--- src/rtl/router_output_ctrl.sv ---
// router_output_ctrl
//   Output-port controller of a two-VC router. Two single-entry buffers hold
//   one packet each: buf 0 for the even VC, buf 1 for the odd VC. The
//   router-wide polarity picks which buffer accepts a packet from the input
//   controllers and which one is offered to the channel. The accept and send
//   buffers are always different, so an accept and a send can complete in the
//   same cycle.
//
//   Optional feature: define ROUTER_OUT_RR_EN for round-robin arbitration
//   between the two inputs. Without it, input 0 always wins a conflict.
//
// Ports
//   clk                      single clock, rising edge
//   rst                      synchronous active-high reset
//   polarity                 0: send even / accept odd, 1: send odd / accept even
//   in02out_req, in12out_req transfer requests from input controllers 0 / 1
//   out2in0_gnt, out2in1_gnt combinational grants back to the inputs
//   in02out_din, in12out_din packet data, sampled on the granted cycle
//   out2ch_vld               packet valid toward the channel
//   ch2out_rdy               channel ready
//   out2ch_dout              packet toward the channel, zero when not valid
module router_output_ctrl #(
  parameter int DATA_W = 64
) (
  input  logic              clk,
  input  logic              rst,
  input  logic              polarity,
  input  logic              in02out_req,
  input  logic              in12out_req,
  output logic              out2in0_gnt,
  output logic              out2in1_gnt,
  input  logic [DATA_W-1:0] in02out_din,
  input  logic [DATA_W-1:0] in12out_din,
  output logic              out2ch_vld,
  input  logic              ch2out_rdy,
  output logic [DATA_W-1:0] out2ch_dout
);

  logic              acc_idx;
  logic              snd_idx;
  logic [DATA_W-1:0] buf_q [2];
  logic [1:0]        full_q;
  logic              win0;
  logic              gnt_any;
  logic              send;
  logic [DATA_W-1:0] wr_data;

  // Accept and send buffers are complementary by construction.
  assign acc_idx = ~polarity;
  assign snd_idx = polarity;

`ifdef ROUTER_OUT_RR_EN
  logic rr_ptr_q;  // 0: input 0 favoured, 1: input 1 favoured

  assign win0 = ~rr_ptr_q;

  // After a grant the pointer favours the input that was not served.
  always_ff @(posedge clk) begin
    if (rst) begin
      rr_ptr_q <= 1'b0;
    end else if (gnt_any) begin
      rr_ptr_q <= out2in0_gnt;
    end
  end
`else
  assign win0 = 1'b1;
`endif

  // A full accept buffer blocks both grants, even if it drains this cycle.
  always_comb begin
    out2in0_gnt = 1'b0;
    out2in1_gnt = 1'b0;
    if (!full_q[acc_idx]) begin
      if (in02out_req && (!in12out_req || win0)) begin
        out2in0_gnt = 1'b1;
      end else if (in12out_req) begin
        out2in1_gnt = 1'b1;
      end
    end
  end

  assign gnt_any = out2in0_gnt | out2in1_gnt;
  assign wr_data = out2in1_gnt ? in12out_din : in02out_din;

  assign out2ch_vld  = full_q[snd_idx];
  assign out2ch_dout = out2ch_vld ? buf_q[snd_idx] : '0;
  assign send        = out2ch_vld & ch2out_rdy;

  // Buffer write and channel send touch different entries, so both may
  // update full_q in the same cycle without conflict.
  always_ff @(posedge clk) begin
    if (rst) begin
      full_q   <= 2'b00;
      buf_q[0] <= '0;
      buf_q[1] <= '0;
    end else begin
      if (gnt_any) begin
        buf_q[acc_idx]  <= wr_data;
        full_q[acc_idx] <= 1'b1;
      end
      if (send) begin
        full_q[snd_idx] <= 1'b0;
      end
    end
  end

endmodule
--- config.mk ---
export PLATFORM = asap7
export DESIGN_NAME = router_output_ctrl
export DESIGN_NICKNAME = d
export VERILOG_FILES = /design/src/rtl/router_output_ctrl.sv
export SDC_FILE = /design/constraint.sdc
export NUM_CORES = 1
export LEC_CHECK = 0
export ABC_AREA = 1
export BUFFER_PORTS_ARGS = -buffer_cell BUFx3_ASAP7_75t_R
export CORE_MARGIN = 1
export CORE_UTILIZATION = 55
export CORNER = BC
export CTS_CLUSTER_SIZE = 12
export DETAILED_ROUTE_END_ITERATION = 8
export HOLD_SLACK_MARGIN = 8.0
export PLACE_DENSITY_LB_ADDON = 0.2
export SLEW_MARGIN = 20
export SYNTH_ARGS = -nofsm -noshare
export SYNTH_HDL_FRONTEND = slang
export SYNTH_SLANG_ARGS = --single-unit
export TNS_END_PERCENT = 30
--- constraint.sdc ---
# times in ps, capacitances in fF
create_clock -name clk -period 230 [get_ports clk]
set_input_delay 11.5 -clock clk [delete_from_list [all_inputs] [get_ports clk]]
set_output_delay 11.5 -clock clk [all_outputs]
set_load 2 [all_outputs]
==> metrics, run 1 <==
Total GRT Usage 11.22%; Distinct cells, synth 19; maximum vdd drop 7.987 mV; routed vias 10436; drt pass-1 iters 4; Worst EP arrival 349 ps; most common cell in the netlist INVx1; Worst setup SP type register; R2R Setup Slk -62 ps; Total Power 0.002765 W; Compound-Gate Fraction of Synth Area 24.74%; register area share after synthesis 32.76%; first-pass GRT wire length 3923 µm; synthesized flop and latch total 130; synth cell count leaders INVx1, OAI21x1, NAND2x1, DFFHQNx1, AO21x1; vias in the first global route 9030; final hold violations 0; Routed WL 2999 µm; Async SR Flop Fraction 0%; H-tree depth 4; Mapped Cells 984; Core Footprint 207.1 µm²; failing checks setup timing; fin crit period 292.5 ps; Mapped Area 115.7 µm²; CTS Buffer Depth 2; P_leak 115.7 nW; antenna-violating nets left 0; DR vias/cell 5.863; XOR/XNOR Fraction of Synth Area 0%; slowest cell on the critical path DFFHQNx2; top cells by area, synth DFFHQNx1, OAI21x1, NAND2x1; power share of the combinational group 27.1%; PwrDens 15850 mW/mm²; CP bufs+invs 2; Placement Setup Slack 23.16 ps; GPL Wtd Cong 0.5300; Finished Layout Cells 1780; num rows 53; Fmax achieved 3419 MHz; setup clock skew after layout 3.552 ps; final core utilization 84.21%; worst stage delay on the critical path 48 ps; nets@finish 1795; post-synth top area share 32.76%; YS warnings 1; status complete, but fails checks; CP cell instances NAND2x2, AOI22x1, AOI21x1, BUFx24, NAND2x1, OAI21x1, BUFx2; Port Buffer Count 200; Post-synth top flop DFFHQNx1; worst rel slew slack 26.89%; syn_area_per_cell 0.1176 µm²; die extent in x 16.50 µm; clk sinks 130; CTS Root Buffer Type BUFx4; antenna diode count 0; share of layout cells above drive strength 1 54.30%; Slew Limit Fails 0; sw frac 27.41%; die area 272.4 µm²; TritonCTS clock tree done; dpl hpwl 1467 µm; largest family of logic cells by synthesized area simple AND/OR/NAND/NOR gates; WP data required 287 ps; Hold Crit Class input port to register; DRC errors left 0; Setup CP Type register to register; area delta synth->final 50.72%; clock latency on the worst-skew pair 62 ps; Worst Setup End Kind register; sequential share of power 35.2%; Die Ht 16.50 µm; pin count of the biggest net entering global routing 85; Clock transition at path regs 11 ps; Starting Density 55.87%; post-synthesis adder-cell area fraction 0%; CP delay by family, top compound AO/OA/AOI/OAI gates; crit share post-route 127.2%; crit path launch full_q[0]; Pint 0.002007 W; final setup violation count 49; DP Cell Count 1250; area leader, netlist DFFHQNx1; Clock power frac 37.7%; Final WS setup -62.49 ps; Avg WL per Cell 1.685 µm; Hold Crit Start in12out_req; Psw 0.0007579 W; Iter 0 DRT Violations 147; max cap viols 0; Num CTS Buffers 17; Simple-Gate Fraction of Synth Area 28.24%; crit path max fanout 48; RR Startpoint full_q[0]; global route overflow 0; syn nets 1118; Worst-Margin Slew 233.9 ps; # IOs 201
worst min-delay path: stages:
cell and delay, ps:
BUFx3 11, INVx1 7, AOI22x1 17, NAND2x1 14, AOI21x1 8, BUFx2 12
cells in the final DEF, fill, tap and decap left out:
cell      instances
INVx5             2
DFFHQNx2          1
BUFx12            4
BUFx6f           11
BUFx24            4
BUFx3           209
INVx1           196
NOR2x1           65
BUFx2           500
AND2x2           64
DFFHQNx1        129
AOI22x1           1
OAI21x1         167
AO21x1           66
INVx3             3
BUFx4             1
NAND2x2          62
NAND3x2           2
BUFx10           17
AO21x2            1
NAND2x1         136
AOI21x1           5
BUFx4f            3
OA21x2           25
power by group through the flow:
stage / clock network [W] / registers [W] / logic (W)
floorplan: 0 / 0.000993 / 0.000415
global placement: 0 / 0.000995 / 0.000506
detailed placement: 0 / 0.000996 / 0.000509
CTS: 0.00105 / 0.000971 / 0.000627
global route: 0.00107 / 0.000974 / 0.000778
finish: 0.00104 / 0.000972 / 0.000750
per-layer routing:
layer / global-route usage (%) / up-vias / wire (µm)
M1: - / 4323 / -
M2: 22.09 / 5389 / 928
M3: 24.21 / 575 / 1641
M4: 4.587 / 141 / 289
M5: 3.616 / 4 / 135
M6: 0 / 4 / 1
M7: 0 / - / 4
cells by family (layout without fill, tap and decap cells):
family,Yosys count,in the layout
simple gates,329,329
buf+inv,260,950
flops,130,130
compound gates,265,265
timing repair:
| action | 4_1_cts | 5_1_grt |
|---|---|---|
| pin swaps | 1 | 0 |
| gates cloned | 0 | 0 |
| gates resized for setup | 4 | 9 |
| hold endpoints to repair | 130 | 77 |
| setup buffers | 1 | 1 |
| hold buffers | 260 | 236 |
| setup endpoints to repair | 65 | 66 |
area by class of cell:
type / count / area (µm²)
Sequential cell: 130 / 37.92
Inverter: 197 / 8.675
Multi-Input combinational cell: 594 / 61.44
Clock buffer: 28 / 5.584
Clock inverter: 4 / 0.3208
Tap cell: 106 / 3.091
Fill cell: 779 / 32.70
Timing Repair Buffer: 721 / 57.36
path summary, 6_finish.rpt:
| check | end | cells after the start |
|---|---|---|
| setup / recovery | buf_q[1][0] | 7 |
| hold / removal | full_q[0] | 6 |
| setup reg to reg | buf_q[1][0] | 7 |
| hold reg to reg | buf_q[1][51] | 3 |
through the flow:
stage / hold WS (ps) / area, µm² / TNS [ps]
after floorplan: 16.33 / 115.7 / 0
after global placement: 30.24 / 131.8 / 0
after detailed placement: 30.62 / 131.8 / 0
after CTS: -33.13 / 156.9 / 0
after global routing: 9.298 / 174.4 / -1235
final: 10.22 / 174.4 / -1152
registers in the layout, indices dropped and copies added, names as in the netlist:
signal	cells
full_q	2
buf_q	128
Note: power is estimated with default switching activity, not from simulation.
==> run 2, diff against run 1 <==
--- a/config.mk
+++ b/config.mk
@@ -5,10 +5,9 @@
 export SDC_FILE = /design/constraint.sdc
 export NUM_CORES = 1
 export LEC_CHECK = 0
-export ABC_AREA = 1
 export BUFFER_PORTS_ARGS = -buffer_cell BUFx3_ASAP7_75t_R
 export CORE_MARGIN = 1
-export CORE_UTILIZATION = 55
+export CORE_UTILIZATION = 54
 export CORNER = BC
 export CTS_CLUSTER_SIZE = 12
 export DETAILED_ROUTE_END_ITERATION = 8
==> constraint.sdc (replaced) <==
# times in ps, capacitances in fF
create_clock -name clk -period 275 [get_ports clk]
set_input_delay 13.75 -clock clk [delete_from_list [all_inputs] [get_ports clk]]
set_output_delay 13.75 -clock clk [all_outputs]
set_load 2 [all_outputs]
==> run 2 against run 1 <==
The run ends with hold timing unresolved. Worst setup slack better by 85 ps. Critical endpoint is now out2ch_dout[20]. Final cell count is 23% lower. First-iteration DRC count is 35% higher. Wire length is 4.9% lower. Die area is 14% lower. Highest routed layer is now M5. Via count is 10% lower. Count of clock-buffer cells in the layout is 2 lower. Largest power group unchanged. Power is 19% lower. Combinational power is 24% lower. Synthesized cell count is 32% lower. Critical path depth is 2 lower. Sequential power is 14% lower.
==> metrics, run 2 <==
routed vias 9365 (-10%); synthesized flop and latch total 130 (unchanged); worst rel slew slack 44.47% (+18 points); Worst-Margin Slew 177.7 ps (-56.26 ps); dpl hpwl 1523 µm (+3.8%); setup clock skew after layout 2.968 ps (-0.5840 ps); commonest non-fill, non-tap cell in the layout BUFx2; syn nets 803 (-28%); # IOs 201 (unchanged); crit share post-route 91.88%; Port Buffer Count 200 (unchanged); first-pass GRT wire length 3748 µm (-4.5%); share of layout cells above drive strength 1 58.87% (+4.6 points); Worst Setup End Kind output port; Clock power frac 37.7% (about the same); PwrDens 15350 mW/mm² (-3.2%); Async SR Flop Fraction 0% (unchanged); clk sinks 130 (unchanged); area delta synth->final 53.91%; Num CTS Buffers 17 (unchanged); Final Cell Area 146.5 µm² (-16%); final setup violation count 0 (-100%); most frequent cells in the layout BUFx2, BUFx3, DFFHQNx1; antenna-violating nets left 0 (unchanged); Setup CP Type register to output port; P_leak 89.69 nW (-22%); DR vias/cell 6.861 (+17%); Routed WL 2853 µm (-4.9%); Mapped Area 95.19 µm² (-18%); die area 233.4 µm² (-14%); Hold Crit Start in02out_din[17]; DP Cell Count 915 (-27%); power share of the combinational group 25.2% (-1.9 points); pin count of the biggest net entering global routing 71 (-16%); area leader, netlist DFFHQNx1; drt pass-1 iters 4 (unchanged); DRC errors left 0 (unchanged); Mapped Cells 669 (-32%); Hold Crit Class input port to register; Largest regs buf_q (128), full_q (2); most common cell in the netlist DFFHQNx1; H-tree depth 4 (unchanged); setup TNS 0 ps (+1152 ps); max reg flops 128 (unchanged); WP data required 261 ps (-26 ps); antenna diode count 0 (unchanged); crit path max fanout 26 (-46%); global route overflow 0 (unchanged); CTS Buffer Depth 2 (unchanged); Biggest register buf_q; final hold violations 20 (+20); Post-synth top flop DFFHQNx1; top cells by area, synth DFFHQNx1, OAI22x1, OA211x2; Worst setup SP type register; Pint 0.001644 W (-18%); FILL cells 616 (-21%); Slew Limit Fails 0 (unchanged); Distinct cells, synth 21 (+2); nets@finish 1391 (-23%); area of placed instances 110.2 µm² (-16%); post-synth top area share 39.82% (+7.1 points); final core utilization 85.45% (+1.2 points); register area share after synthesis 39.82% (+7.1 points); TritonCTS clock tree done; synth cell count leaders DFFHQNx1, OAI22x1, NAND2x1, INVx1, OA211x2; status complete, but fails checks; Clock transition at path regs 11 ps (about the same); clock latency on the worst-skew pair 60 ps (about the same); CTS Root Buffer Type BUFx4; Worst EP arrival 239 ps (-110 ps); Iter 0 DRT Violations 198 (+35%); failing checks hold timing; GPL Wtd Cong 0.5544 (+4.6%); crit path launch full_q[0]; RR Startpoint full_q[1]; Die Ht 15.28 µm (-7.4%); worst hold slack -26.67 ps (-36.89 ps); Psw 0.0006041 W (-20%); Avg WL per Cell 2.090 µm (+24%); Total GRT Usage 12.48% (+1.3 points); Starting Density 55.52% (-0.35 points); max cap viols 0 (unchanged); maximum vdd drop 6.862 mV (-14%); Fmax achieved 3958 MHz; YS warnings 1 (unchanged); num rows 48 (-9.4%); Core Footprint 171.5 µm² (-17%); syn_area_per_cell 0.1423 µm² (+21%); die extent in x 15.28 µm (-7.4%); sw frac 26.87% (-0.55 points); sequential share of power 37.0% (+1.8 points); fin crit period 252.7 ps; RSZ-0062 raised after global routing no; Finished Layout Cells 1365 (-23%); vias in the first global route 8080 (-11%)
==> run 2: changes by cell type after synthesis, moves of 65 or more <==
cell,delta
INVx1,-129
OAI21x1,-167
AO21x1,-66
OAI22x1,+128
OA211x2,+65
NAND2x1,-68
NOR2x1,-65
==> run 2: per-stage QoR <==
step           total power [W]  setup slack (ps)
6_report              0.002249             22.32
5_1_grt               0.002292             12.02
4_1_cts               0.002144             22.83
3_5_place_dp          0.001249             67.48
3_3_place_gp          0.001243             72.46
2_1_floorplan         0.001142             127.6
==> run 2: power groups by stage <==
stage	logic [W]	registers, W	clock network (W)
detailed placement	0.000398	0.000851	0
CTS	0.000468	0.000831	0.000845
global route	0.000586	0.000834	0.000872
floorplan	0.000295	0.000847	0
finish	0.000568	0.000832	0.000849
global placement	0.000393	0.000850	0
==> run 2: worst max-delay path: stages (launching register included) <==
cell and delay (ps):
DFFHQNx1 41, INVx1 10, OA21x2 33, BUFx3 33
OA211x2 37, BUFx3 16
==> run 2: logic make-up (layout without fill, tap and decap cells) <==
| family | after synthesis | in the layout | synth area share (%) |
|---|---|---|---|
| buffers and inverters | 138 | 738 | 11.12 |
| DFF | 130 | 130 | 39.82 |
| AOI/OAI and AO/OA | 263 | 263 | 36.07 |
| and+or+nand+nor | 138 | 138 | 12.99 |
==> run 2: final timing paths <==
| kind | endpoint | slack, ps | cells past startpoint |
|---|---|---|---|
| max | out2ch_dout[20] | 22 | 5 |
| min | buf_q[1][17] | -27 | 3 |
| max reg2reg | buf_q[1][3] | 69 | 5 |
| min reg2reg | buf_q[0][17] | 36 | 1 |
==> run 2: metal layers <==
| metal | GRT usage (%) | wire (µm) | vias up |
|---|---|---|---|
| M1 | - | - | 3579 |
| M5 | 4.433 | 148 | 0 |
| M7 | 0 | 0 | - |
| M4 | 4.346 | 328 | 150 |
| M6 | 0 | 0 | 0 |
| M2 | 24.91 | 843 | 4904 |
| M3 | 26.86 | 1533 | 732 |
==> run 2: area by class of cell <==
cell class / count / area [µm²] / area share [%]
Multi-Input combinational cell: 401 / 46.77 / 31.92
Tap cell: 96 / 2.799 / 1.911
Sequential cell: 130 / 37.91 / 25.87
Clock buffer: 26 / 5.365 / 3.662
Timing Repair Buffer: 638 / 50.17 / 34.24
Inverter: 69 / 3.135 / 2.140
Clock inverter: 5 / 0.3645 / 0.2488
==> run 2: what timing repair did <==
action                                 4_1_cts  5_1_grt
hold buffers                               190      229
resized for setup                            0        0
setup buffers                                0        0
endpoints found under the hold margin      130       89
